$ cat src/rtl/stage_mem.sv
// MEM pipeline stage plus MEM/WB register.
// Drives the data-memory handshake and stalls upstream while busy.
package rv32i_types_pkg;
    typedef struct packed {
        logic       load_regfile;
        logic [4:0] rd;
        logic       mem_read;
        logic       mem_write;
        logic [2:0] funct3;
    } rv32i_control_word;
endpackage

module stage_mem
    import rv32i_types_pkg::*;
#(
    parameter int WAIT_LIMIT = 255
) (
    input  logic              clk,
    input  logic              rst,
    input  logic              valid_i,
    input  logic              flush_i,
    input  logic [31:0]       pc_i,
    input  logic [31:0]       alu_out_i,
    input  logic [31:0]       br_en_i,
    input  logic [31:0]       rs2_data_i,
    input  rv32i_control_word cw_i,
    output logic              stall_o,
    output logic [31:0]       dmem_address,
    output logic              dmem_read,
    output logic              dmem_write,
    output logic [31:0]       dmem_wdata,
    output logic [3:0]        dmem_mbe,
    input  logic [31:0]       dmem_rdata,
    input  logic              dmem_resp,
    output logic              wb_valid_o,
    output logic [31:0]       pc_out_o,
    output logic [31:0]       alu_out_o,
    output logic [31:0]       br_en_o,
    output logic [31:0]       mem_rdata_o,
    output rv32i_control_word cw_o,
    output logic              misaligned_o,
    output logic              mem_timeout_o
);
    localparam int CW = (WAIT_LIMIT > 0) ? $clog2(WAIT_LIMIT + 1) : 1;
    localparam logic [CW-1:0] LIM = CW'(WAIT_LIMIT);

    typedef enum logic {IDLE, BUSY} state_t;

    state_t            state;
    logic [CW-1:0]     cnt;
    logic [31:0]       pc_q;
    logic [31:0]       alu_q;
    logic [31:0]       br_q;
    rv32i_control_word cw_q;

    logic [1:0]  off;
    logic        is_mem;
    logic        is_byte;
    logic        is_half;
    logic        is_word;
    logic        misaligned;
    logic        accept;
    logic [31:0] wdata_n;
    logic [3:0]  mbe_n;

    assign off        = alu_out_i[1:0];
    assign is_mem     = cw_i.mem_read | cw_i.mem_write;
    assign is_byte    = (cw_i.funct3[1:0] == 2'b00);
    assign is_half    = (cw_i.funct3[1:0] == 2'b01);
    assign is_word    = cw_i.funct3[1];
    assign misaligned = is_mem & ((is_half & (off == 2'b11)) |
                                  (is_word & (off != 2'b00)));
    assign stall_o    = (state == BUSY);
    assign accept     = valid_i & ~flush_i & ~stall_o;

    // Loads use all four lanes; WB extracts the bytes it needs.
    always_comb begin
        wdata_n = '0;
        mbe_n   = 4'b1111;
        if (cw_i.mem_write) begin
            unique case (1'b1)
                is_byte: begin
                    wdata_n = {4{rs2_data_i[7:0]}};
                    mbe_n   = 4'b0001 << off;
                end
                is_half: begin
                    wdata_n = {2{rs2_data_i[15:0]}};
                    mbe_n   = 4'b0011 << off;
                end
                default: wdata_n = rs2_data_i;
            endcase
        end
    end

    always_ff @(posedge clk) begin
        if (!rst) begin
            state         <= IDLE;
            cnt           <= '0;
            pc_q          <= '0;
            alu_q         <= '0;
            br_q          <= '0;
            cw_q          <= '0;
            dmem_address  <= '0;
            dmem_read     <= 1'b0;
            dmem_write    <= 1'b0;
            dmem_wdata    <= '0;
            dmem_mbe      <= '0;
            wb_valid_o    <= 1'b0;
            pc_out_o      <= '0;
            alu_out_o     <= '0;
            br_en_o       <= '0;
            mem_rdata_o   <= '0;
            cw_o          <= '0;
            misaligned_o  <= 1'b0;
            mem_timeout_o <= 1'b0;
        end else begin
            wb_valid_o <= 1'b0;
            unique case (state)
                IDLE: begin
                    if (accept && is_mem && !misaligned) begin
                        state        <= BUSY;
                        pc_q         <= pc_i;
                        alu_q        <= alu_out_i;
                        br_q         <= br_en_i;
                        cw_q         <= cw_i;
                        dmem_address <= {alu_out_i[31:2], 2'b00};
                        dmem_write   <= cw_i.mem_write;
                        dmem_read    <= cw_i.mem_read & ~cw_i.mem_write;
                        dmem_wdata   <= wdata_n;
                        dmem_mbe     <= mbe_n;
                    end else if (accept) begin
                        wb_valid_o   <= 1'b1;
                        pc_out_o     <= pc_i;
                        alu_out_o    <= alu_out_i;
                        br_en_o      <= br_en_i;
                        cw_o         <= cw_i;
                        mem_rdata_o  <= '0;
                        misaligned_o <= misaligned;
                    end
                end
                BUSY: begin
                    if (dmem_resp) begin
                        state        <= IDLE;
                        cnt          <= '0;
                        wb_valid_o   <= 1'b1;
                        pc_out_o     <= pc_q;
                        alu_out_o    <= alu_q;
                        br_en_o      <= br_q;
                        cw_o         <= cw_q;
                        mem_rdata_o  <= dmem_write ? '0 : dmem_rdata;
                        misaligned_o <= 1'b0;
                        dmem_read    <= 1'b0;
                        dmem_write   <= 1'b0;
                    end else if (WAIT_LIMIT != 0 && cnt != LIM) begin
                        // The access keeps waiting; only the flag is sticky.
                        cnt <= cnt + 1'b1;
                        if (cnt + 1'b1 == LIM) mem_timeout_o <= 1'b1;
                    end
                end
            endcase
        end
    end
endmodule
$ cat config.mk
export PLATFORM = ihp-sg13g2
export DESIGN_NAME = stage_mem
export DESIGN_NICKNAME = d
export VERILOG_FILES = /design/src/rtl/stage_mem.sv
export SDC_FILE = /design/constraint.sdc
export NUM_CORES = 1
export LEC_CHECK = 0
export BUFFER_PORTS_ARGS = -buffer_cell sg13g2_buf_1
export CORE_ASPECT_RATIO = 1.2
export CORE_UTILIZATION = 40
export DETAILED_ROUTE_END_ITERATION = 7
export GPL_TIMING_DRIVEN = 0
export PLACE_DENSITY_LB_ADDON = 0.2
export SYNTH_ARGS = -nofsm -noshare
export SYNTH_HDL_FRONTEND = slang
export SYNTH_SLANG_ARGS = --single-unit
$ cat constraint.sdc
create_clock -name clk -period 2.4 [get_ports clk]
set_input_delay 0.36 -clock clk [delete_from_list [all_inputs] [get_ports clk]]
set_output_delay 0.36 -clock clk [all_outputs]
set_load 0.005 [all_outputs]
## Word level (Yosys, flattened, before mapping)

Index checks and enable logic that the tools add are counted.

- $add $sub $neg: 1
- $mul: 0
- Div/mod/pow operators: 0
- $lt $le $gt $ge: 0
- Eq/ne operators: 8
- Shift operators: 2
- Muxes and demuxes: 42
- Bitwise gates (word level): 12
- Reductions and logical operators: 11

Operator list:

| cell | number |
|---|---|
| 32-bit two-way mux | 14 |
| 32-bit case mux with 2 select lines | 5 |
| 11-bit two-way mux | 3 |
| 11-bit case mux with 2 select lines | 1 |
| 8-bit two-way mux | 2 |
| 1-bit two-way mux | 10 |
| 1-bit case mux with 2 select lines | 5 |
| 8-bit by 1-bit adder with 8-bit output (second input constant) | 1 |
| 8-bit == test (second input constant) | 1 |
| 2-bit != test (second input constant) | 4 |
| 8-bit != test (second input constant) | 1 |
| 4-bit case mux with 2 select lines | 1 |
| 1-bit AND | 6 |
| 2-bit AND reduction | 3 |
| 4-bit two-way mux | 1 |
| 1-bit inverter | 4 |
| 4-bit AND reduction | 1 |
| 2-bit nonzero test | 2 |
| 1-bit by 2-bit left shift with 4-bit output (first input constant) | 1 |
| 2-bit by 2-bit left shift with 4-bit output (first input constant) | 1 |
| 3-bit AND reduction | 1 |
| 2-bit by 1-bit == test with 1-bit output (second input constant) | 1 |
| 2-bit == test (second input constant) | 1 |
| 1-bit logical AND | 2 |
| other kinds (3) | 4 |

- Bits in registers: 326
- Bits in latches: 0
- Bits in writable memories: 0
- ROM bits: 0
- Input port bits: 176
- Word-level logic and storage cells: 103
- Memories: 0

## Longest topological paths before layout

Gate-level depths: netlist of run 1.

- Depth after elaboration: 8
- Mapped depth: 8
- Gate-level depth less buffers: 4

## Least setup slack after synthesis of run 1

No wires, ideal clock.

- Path kind: input -> register
- Start: input alu_out_i[0]
- End: register dmem_wdata[29]
- Library setup time: 0.119 ns
- Arrival: 1.159 ns
- Setup slack: 1.122 ns
- Stages: 8
- Path buffers: 4
- Path through: buf_8 o21ai_1 and4_1 buf_2 a21oi_1 buf_4 buf_8 a21o_1

- Longest elaborated chain between the ends: 7
- Elaborated cells on any way between the ends: 9
- Those cells by class: eq/ne: 1; bitwise: 4; reduce/logical: 4

RTL lines:

| what | RTL line | source |
|---|---|---|
| start, declared | 23 | `input logic [31:0] alu_out_i,` |
| 2-bit == test or 2-bit nonzero test (tied branches) | 71, 72 |  |
| 1-bit AND, on equally long branches | 71, 72 |  |
| 1-bit bitwise OR (*) | 71 | `assign misaligned = is_mem & ((is_half & (off == 2'b11)) \|` |
| 1-bit AND (*) | 71 |  |
| 1-bit zero test (*) | 120 | `if (accept && is_mem && !misaligned) begin` |
| 1-bit logical AND (*) | 120 |  |
| 2-bit AND reduction (no source line) (*) | -- |  |
| end signal, assigned | 129 | `dmem_wdata <= wdata_n;` |
| end, declared | 31 | `output logic [31:0] dmem_wdata,` |

Every way passes the cells marked *; elsewhere a longest branch is shown, timed or not.
A chain may end at the register's enable or synchronous reset.

## Worst setup path after layout of run 1

- Start: input alu_out_i[1]
- End: register pc_out_o[19]

- Longest elaborated chain between the ends: 8
- Elaborated cells on any way between the ends: 10
- Those cells by class: eq/ne: 2; bitwise: 4; reduce/logical: 4

RTL lines:

| what | RTL line | source |
|---|---|---|
| 2-bit == test or 2-bit nonzero test (tied branches) | 71, 72 |  |
| 1-bit AND, on equally long branches | 71, 72 |  |
| 1-bit bitwise OR (*) | 71 |  |
| 1-bit AND (*) | 71 |  |
| 1-bit zero test (*) | 120 |  |
| 1-bit logical AND (*) | 120 |  |
| 2-bit != test (no source line) (*) | -- |  |
| 3-bit AND reduction (no source line) (*) | -- |  |
| end signal, assigned | 133 | `pc_out_o <= pc_i;` |
| end signal, assigned | 146 | `pc_out_o <= pc_q;` |
| end, declared | 36 | `output logic [31:0] pc_out_o,` |

Marked as above.

==> results of run 1 <==
-- cells by family (layout without fill, tap and decap cells) --
kind of cell,after synthesis,in the layout
compound gates,506,506
simple gates,276,276
buf+inv,414,977
mux,50,50
flops,296,296
other cells,2,298
-- state kept, by name (all words and copies together) (netlist names) --
signal         flops
mem_timeout_o      1
cw_o              11
br_q              32
wb_valid_o         1
dmem_wdata        32
dmem_mbe           4
dmem_read          1
alu_q             32
mem_rdata_o       32
alu_out_o         32
dmem_write         1
cnt                8
cw_q              11
br_en_o           32
pc_q              32
pc_out_o          32
misaligned_o       1
stall_o            1
-- critical path: stages --
cell and delay (ns):
buf_8 0.07, buf_1 0.16, inv_1 0.12, o21ai_1 0.14
a221oi_1 0.23, buf_4 0.18, buf_8 0.10, buf_1 0.42
buf_8 0.19, buf_1 0.20, a221oi_1 0.12
-- placed cells by master (no fill, tap or decap), drive strengths merged --
master	count
or4	1
nor3	40
a21o	35
nand2	6
dfrbpq	296
and3	3
mux2	50
inv	235
nor4	2
a22oi	2
tiehi	296
nor2b	6
nand3	110
and4	3
buf	742
a221oi	108
or2	1
and2	86
nor2	12
tielo	2
nand2b	1
nand4	5
a21oi	139
o21ai	222
-- per-layer routing --
layer   up-vias  GRT usage
Metal4        2    0.00280
Metal1     6942          -
Metal5        -          0
Metal3      320      0.170
Metal2     6114      0.276
-- area by class of cell --
class	instances	share of cell area
sequential	296	0.417
buffer	179	0.0586
inverter	235	0.0370
timing repair buffer	514	0.107
tie	298	0.0623
clock buffer	49	0.0640
multi-input combinational	832	0.253
-- final timing paths --
path | to | slack, ns | cells after the start
hold / removal | pc_q[19] | 0.27 | 3
setup / recovery | pc_out_o[19] | 0.22 | 11
setup reg to reg | pc_out_o[19] | 0.35 | 9
hold reg to reg | mem_timeout_o | 0.29 | 2
-- power by group --
part           internal (mW)  switching (mW)  total, mW
combinational          0.395           0.613       1.01
sequential              6.99          0.0746       7.06
clock                   2.97            1.53       4.50
total                   10.4            2.22       12.6
-- per-stage QoR --
step	setup TNS, ns	total power, mW	area (sq um)
6_report	0	12.6	34700
5_1_grt	0	12.9	34700
4_1_cts	0	12.6	34700
3_5_place_dp	-5.32	8.13	32500
3_3_place_gp	0	8.04	31600
2_1_floorplan	0	7.64	28800
==> results.md, run 1 <==
- Area leader, netlist: dfrbpq_1
- Cell variety after synth: 30
- Leak: 2120 nW
- Post-Place Setup Slack: -0.113 ns
- Final min period: 2.18 ns
- Worst skew pair latency: 0.27 ns
- Worst-Margin Slew: 0.534 ns
- Top cells by area, synth: dfrbpq_1 54%, o21ai_1 7.6%, a221oi_1 5.9%
- Worst Setup Slack, final: 0.219 ns
- Placement Rows: 74
- Post-Layout Cell Count: 2,403
- Mux cell area share after synthesis: 0.0341
- Vias in the first global route: 14,100
- First-pass GRT wire length: 108 mm
- Full die area: 86,000 sq um
- CP Launch Point: alu_out_i[1]
- Complex-gate fraction of the synthesized area: 0.199
- Post-Route WL: 73.2 mm
- Min-Delay Startpoint: pc_i[19]
- Cts repair resizes: 0
- Synth top cells by count: 296 x dfrbpq_1, 234 x inv_1, 222 x o21ai_1
- Die width: 271 um
- RSZ-0062 raised after global routing: no
- Largest net degree at the start of global routing: 9
- Pwr dens: 362 nW/um^2
- Final-stage net count: 2,578
- Fmax: 0.459 GHz
- Req. time, crit path: 2.53 ns
- # setup viols final: 0
- Share of cells above drive strength 1: 0.0558
- All-Layer GR Usage: 0.110
- YS warnings: 1
- Post-CTS Setup Bufs: 0
- DRT iter0 DRCs: 759
- Num ports: 389
- Clock root buffer: buf_16
- H-tree depth: 3
- Final slew viol count: 0
- Seq cells post-synth: 296
- Port bufs: 381
- Peak VDD IR: 7.05 mV
- Register Area: 14,500 sq um
- Synth Flop Type: dfrbpq_1
- Mapped Cells: 1,544
- Fillers: 3,796
- Total CTS buffers: 46
- Metal3 WL: 31.9 mm
- Initial Util: 0.405
- Largest family of logic cells by synthesized area: compound AO/OA/AOI/OAI gates
- Initial antenna violation count: 0
- Top sig layer: Metal5
- Fin Hold WS: 0.272 ns
- Vias: 13,400
- GPL Wtd Cong: 0.568
- Relative max-transition margin: 0.787
- Final global-route overflow total: 0
- DRT Pass-1 Iters: 5
- Final Hold Violating Endpoints: 0
- Post-synthesis simple-gate area fraction: 0.0971
- Hold/Removal Path Class: in2reg
- CP max FO: 8
- Metal2 wire length: 38.9 mm
- Clock skew: 0.00769 ns
- Cts hold-fix bufs: 0
- XOR/XNOR Fraction of Synth Area: 0
- Most frequent cell after synthesis: dfrbpq_1
- Worst Setup Start Kind: input pin
- Max cap viols: 0
- Fin util: 0.528
- Status: finished, final reports clean
- Placed cell count: 2,354
- Worst r2r src: stall_o
- Seq/Total Area, Yosys: 0.544
- Multi-input logic area: 8800 sq um
- Wire length on Metal4: 2.32 mm
- Setup crit end kind: flip-flop
- Max-fanout violation count: 0
- TritonCTS Sinks: 296
- Detailed-route wire length per cell: 30.4 um
- Drt drc: 0
- Synthesis-to-layout area growth: 30.4%
- Avg Synthesized Cell Area: 17.3 sq um
- Synthesized cell area: 26,600 sq um
- DP HPWL: 60.0 mm
- Die height: 318 um
- Final worst-path cycle share: 0.909
- CTS tree: built
- Final ANT Viol Nets: 0
- WS Path Type: in2reg
- Drt via density: 5.57
- Top cell type's share of synthesized area: 0.544
- Tap cells: 0
- Clock-pin transition on the worst setup and hold timing paths: 0.02 ns
- Core area: 65,800 sq um
- Clock tree buffer depth: 3
- Worst Path Arrival: 2.31 ns
- # diodes: 0
Note: power is estimated with default switching activity, not from simulation.
==> run 2: changes to the inputs <==
- BUFFER_PORTS_ARGS: -buffer_cell sg13g2_buf_1 -> unset
- CTS_BUF_LIST: unset -> sg13g2_buf_8
- DONT_BUFFER_PORTS: unset -> 1
==> results.md, run 2 (synthesis gave the netlist of run 1 again) <==
- Status: finished, final reports clean
- CTS tree: built
- Final setup TNS: 0 ns (unchanged)
- Final-stage net count: 2,197 (-15%)
- GPL Wtd Cong: 0.572 (+0.60%)
- Clock root buffer: buf_8
- Detailed-route wire length per cell: 35.4 um (+16%)
- Final ANT Viol Nets: 0 (unchanged)
- Worst Path Arrival: 2.20 ns (-0.11 ns)
- Clock-pin transition on the worst setup and hold timing paths: 0.04 ns (+0.02 ns)
- # diodes: 0 (unchanged)
- Largest net degree at the start of global routing: 9 (unchanged)
- Post-Route WL: 71.5 mm (-2.2%)
- Req. time, crit path: 2.56 ns (+0.03 ns)
- Initial Util: 0.405 (unchanged)
- Port bufs: 0 (-100%)
- RSZ-0062 raised after global routing: no
- Hold/Removal Path Class: in2reg
- Worst skew pair latency: 0.30 ns (+0.03 ns)
- Drt drc: 0 (unchanged)
- Tap cells: 0 (unchanged)
- CP max FO: 8 (unchanged)
- Most frequent cells in the layout: 296 x dfrbpq_1, 296 x tiehi, 237 x buf_1
- Register Area: 14,500 sq um (unchanged)
- Core area: 65,800 sq um (unchanged)
- Share of cells above drive strength 1: 0.0668 (+0.0110)
- Leak: 2300 nW (+8.6%)
- Total CTS buffers: 46 (unchanged)
- Post-CTS Setup Bufs: 0 (unchanged)
- First-pass GRT wire length: 103 mm (-4.3%)
- Fin Hold WS: 0.162 ns (-0.110 ns)
- Num ports: 389 (unchanged)
- Die width: 271 um (unchanged)
- Peak VDD IR: 4.96 mV (-30%)
- # setup viols final: 0 (unchanged)
- TritonCTS Sinks: 296 (unchanged)
- Vias: 12,200 (-8.7%)
- Full die area: 86,000 sq um (unchanged)
- Multi-input logic area: 8800 sq um (unchanged)
- Final Hold Violating Endpoints: 0 (unchanged)
- Max-fanout violation count: 0 (unchanged)
- Cells on worst reg2reg path: 9 (unchanged)
- Pwr dens: 346 nW/um^2 (-4.4%)
- Vias in the first global route: 12,400 (-12%)
- DP HPWL: 58.3 mm (-2.8%)
- DRT Pass-1 Iters: 5 (unchanged)
- Relative max-transition margin: 0.792 (+0.00487)
- Max cap viols: 0 (unchanged)
- Die height: 318 um (unchanged)
- Initial antenna violation count: 1 (+1)
- Worst hold stages: 2 (-1)
- Fmax: 0.489 GHz (+6.7%)
- Final slew viol count: 0 (unchanged)
- Synthesis-to-layout area growth: 16.0%
- Placement Rows: 74 (unchanged)
- WS Path Type: in2reg
- Fillers: 3,977 (+4.8%)
- Worst-Margin Slew: 0.522 ns (-0.0122 ns)
- Worst Setup Start Kind: input pin
- Cts repair resizes: 0 (unchanged)
- DRT iter0 DRCs: 691 (-9.0%)
- Final min period: 2.04 ns (-0.138 ns)
- Clock tree buffer depth: 3 (unchanged)
- Cts hold-fix bufs: 0 (unchanged)
- Final worst-path cycle share: 0.851 (-0.0573)
- All-Layer GR Usage: 0.107 (-0.00297)
- Drt via density: 6.04 (+8.5%)
- Final global-route overflow total: 0 (unchanged)
- Clock skew: 0.0166 ns (+0.00888 ns)
- Setup crit end kind: flip-flop
- H-tree depth: 3 (unchanged)
[run 2: cell count changes in the layout (fill, tap and decap cells not counted)]
cell    previous run  this run
buf_8             37        86
buf_1            619       237
buf_2             25        26
buf_16            49         0
[run 2: where the power goes]
| group | switching (mW) | internal [mW] |
|---|---|---|
| clock | 1.30 | 1.51 |
| sequential | 0.127 | 6.97 |
| combinational | 0.490 | 0.298 |
| total | 1.92 | 8.78 |
[run 2: worst paths after layout]
kind,from,endpoint,slack (ns)
worst min-delay path,cw_i[4],dmem_read,0.16
worst max register to register,stall_o,pc_q[27],0.41
worst max-delay path,alu_out_i[0],pc_q[27],0.36
worst min register to register,br_q[23],br_q[23],0.31
[run 2: area by class of cell]
cell class / instances / share of cell area
Sequential cell: 296 / 0.469
Multi-Input combinational cell: 832 / 0.285
Tie cell: 298 / 0.0700
Buffer: 179 / 0.0659
Inverter: 235 / 0.0416
Clock buffer: 49 / 0.0374
Timing Repair Buffer: 133 / 0.0313
[run 2: per-layer routing]
layer   share of wire  wire length, um  vias to the layer above  track usage
Metal3           0.44            31500                      315        0.166
Metal5              0                0                        -            0
Metal1              -                -                     6198            -
Metal2           0.52            37400                     5697        0.268
Metal4          0.037             2670                        0      0.00260
[run 2: metrics by stage]
| stage | std cells | worst slack, ns | instance area [sq um] | power [mW] | util |
|---|---|---|---|---|---|
| final | 2022 | 0.357 | 30900 | 10.7 | 0.470 |
| after global routing | 2022 | 0.246 | 30900 | 11.0 | 0.470 |
| after CTS | 2022 | 0.0921 | 30900 | 10.7 | 0.470 |
| after detailed placement | 1973 | -0.169 | 29800 | 7.96 | 0.452 |
| after global placement | 1840 | 0.782 | 28800 | 7.88 | 0.438 |
| after floorplan | 1840 | 1.12 | 28800 | 7.64 | - |
[run 2: worst max-delay path, stage by stage]
cell and delay, ns:
buf_8 0.06, buf_1 0.16, o21ai_1 0.19, and4_1 0.19, buf_2 0.10, buf_8 0.08
buf_1 0.41, buf_8 0.20, buf_1 0.22, nand3_1 0.13, a21oi_1 0.09
==> run 3: changes to the inputs <==
- MAX_ROUTING_LAYER: unset -> Metal4
==> results.md, run 3 (synthesis gave the netlist of run 1 again) <==
- Die height: 318 um (unchanged)
- Synthesis-to-layout area growth: 16.0% (unchanged)
- WS Path Type: in2reg
- Share of cells above drive strength 1: 0.0668 (unchanged)
- Final setup TNS: 0 ns (unchanged)
- Max cap viols: 0 (unchanged)
- Register Area: 14,500 sq um (unchanged)
- Final global-route overflow total: 0 (unchanged)
- DP HPWL: 58.3 mm (unchanged)
- Largest net degree at the start of global routing: 9 (unchanged)
- Placement Rows: 74 (unchanged)
- Req. time, crit path: 2.55 ns (about the same)
- H-tree depth: 3 (unchanged)
- Most frequent cells in the layout: 296 x dfrbpq_1, 296 x tiehi, 237 x buf_1
- Vias: 12,200 (+0.074%)
- Final slew viol count: 0 (unchanged)
- CTS tree: built
- Port bufs: 0 (unchanged)
- Worst Path Arrival: 2.20 ns (about the same)
- Relative max-transition margin: 0.793 (+0.000930)
- Post-Route WL: 71.6 mm (+0.11%)
- Final ANT Viol Nets: 0 (unchanged)
- Post-Place Setup Slack: -0.169 ns (unchanged)
- Worst r2r src: stall_o
- Drt drc: 0 (unchanged)
- Worst Setup Start Kind: input pin
- CP max FO: 8 (unchanged)
- Total CTS buffers: 46 (unchanged)
- # diodes: 0 (unchanged)
- CP Launch Point: alu_out_i[0]
- Initial Util: 0.405 (unchanged)
- Min-Delay Startpoint: cw_i[4]
- Fmax: 0.489 GHz (-0.14%)
- Final Hold Violating Endpoints: 0 (unchanged)
- # setup viols final: 0 (unchanged)
- Detailed-route wire length per cell: 35.4 um (+0.11%)
- Psw: 1.93 mW (+0.36%)
- Num ports: 389 (unchanged)
- Clock tree buffer depth: 3 (unchanged)
- Combinational cell fraction of total power: 0.074 (about the same)
- Clock skew: 0.0167 ns (+0.000136 ns)
- Worst-Margin Slew: 0.519 ns (-0.00233 ns)
- Power Internal: 8.78 mW (about the same)
- Clock root buffer: buf_8
- Clock-pin transition on the worst setup and hold timing paths: 0.04 ns (about the same)
- Die width: 271 um (unchanged)
- Reg power frac: 0.663 (about the same)
- Setup crit end kind: flip-flop
- Worst Setup Slack, final: 0.354 ns (-0.00285 ns)
- Initial antenna violation count: 1 (unchanged)
- Status: finished, final reports clean
- Leak: 2300 nW (unchanged)
- Tap cells: 0 (unchanged)
- Fillers: 3,977 (unchanged)
- DRT Pass-1 Iters: 5 (unchanged)
- DRT iter0 DRCs: 812 (+18%)
- All-Layer GR Usage: 0.147 (+0.0402)
- Core area: 65,800 sq um (unchanged)
- Power share of the clock group: 0.263 (about the same)
- Final worst-path cycle share: 0.853 (+0.00119)
- Final min period: 2.05 ns (+0.00284 ns)
- Max-fanout violation count: 0 (unchanged)
- Peak VDD IR: 4.95 mV (-0.16%)
- RSZ-0062 raised after global routing: no
- Final-stage net count: 2,197 (unchanged)
- Drt via density: 6.04 (about the same)
- Vias in the first global route: 12,400 (+0.59%)
- Pwr dens: 346 nW/um^2 (about the same)
- TritonCTS Sinks: 296 (unchanged)
- Hold/Removal Path Class: in2reg
- First-pass GRT wire length: 103 mm (+0.24%)
- Multi-input logic area: 8800 sq um (unchanged)
- Switching share of power: 0.180 (+0.000528)
- Full die area: 86,000 sq um (unchanged)
- GPL Wtd Cong: 0.718 (+26%)
- Worst skew pair latency: 0.30 ns (about the same)
==> run 3: cell counts in the layout (fill, tap and decap cells not counted) <==
No cell type changed its count.
==> run 3: final timing paths <==
kind,to,slack (ns),depth (start not counted)
worst max-delay path,pc_q[27],0.35,11
worst min-delay path,dmem_read,0.16,2
worst max register to register,pc_q[27],0.42,9
worst min register to register,cw_q[10],0.31,2
==> run 3: what timing repair did <==
action | in CTS | in global routing
hold buffers | 0 | 0
endpoints found under the setup margin | 0 | 3
resized for setup | 0 | 1
setup buffers | 0 | 0
==> run 3: metal layers <==
metal	routed length, um	global-route usage	vias to the layer above	share of wire
Metal5	0	-	-	0
Metal1	-	-	6195	-
Metal4	1970	0.00349	0	0.028
Metal2	38200	0.267	5780	0.53
Metal3	31500	0.166	244	0.44
==> run 3: metrics by stage <==
| step | total power, mW | area (sq um) | hold WS [ns] | std cells | utilization |
|---|---|---|---|---|---|
| 3_5_place_dp | 7.96 | 29800 | 0.299 | 1973 | 0.452 |
| 4_1_cts | 10.7 | 30900 | 0.128 | 2022 | 0.470 |
| 2_1_floorplan | 7.64 | 28800 | 0.277 | 1840 | - |
| 5_1_grt | 11.0 | 30900 | 0.110 | 2022 | 0.470 |
| 6_report | 10.7 | 30900 | 0.163 | 2022 | 0.470 |
| 3_3_place_gp | 7.88 | 28800 | 0.295 | 1840 | 0.438 |
==> run 3: worst max-delay path, stage by stage <==
cell,delay (ns)
buf_8,0.06
buf_1,0.17
o21ai_1,0.19
and4_1,0.20
buf_2,0.10
buf_8,0.08
buf_1,0.41
buf_8,0.20
buf_1,0.22
nand3_1,0.13
a21oi_1,0.09
==> run 3: area by class of cell <==
| cell class | count | area share |
|---|---|---|
| Tie cell | 298 | 0.0700 |
| Timing Repair Buffer | 133 | 0.0313 |
| Buffer | 179 | 0.0659 |
| Inverter | 235 | 0.0416 |
| Clock buffer | 49 | 0.0374 |
| Multi-Input combinational cell | 832 | 0.285 |
| Sequential cell | 296 | 0.469 |
==> run 3: power groups by stage <==
stage                     clock, mW  sequential [mW]  combinational [mW]
after floorplan                   0             7.10               0.538
after global placement            0             7.17               0.705
after detailed placement          0             7.18               0.786
after CTS                      2.84             7.11               0.790
after global routing           3.04             7.12               0.886
final                          2.82             7.10               0.789
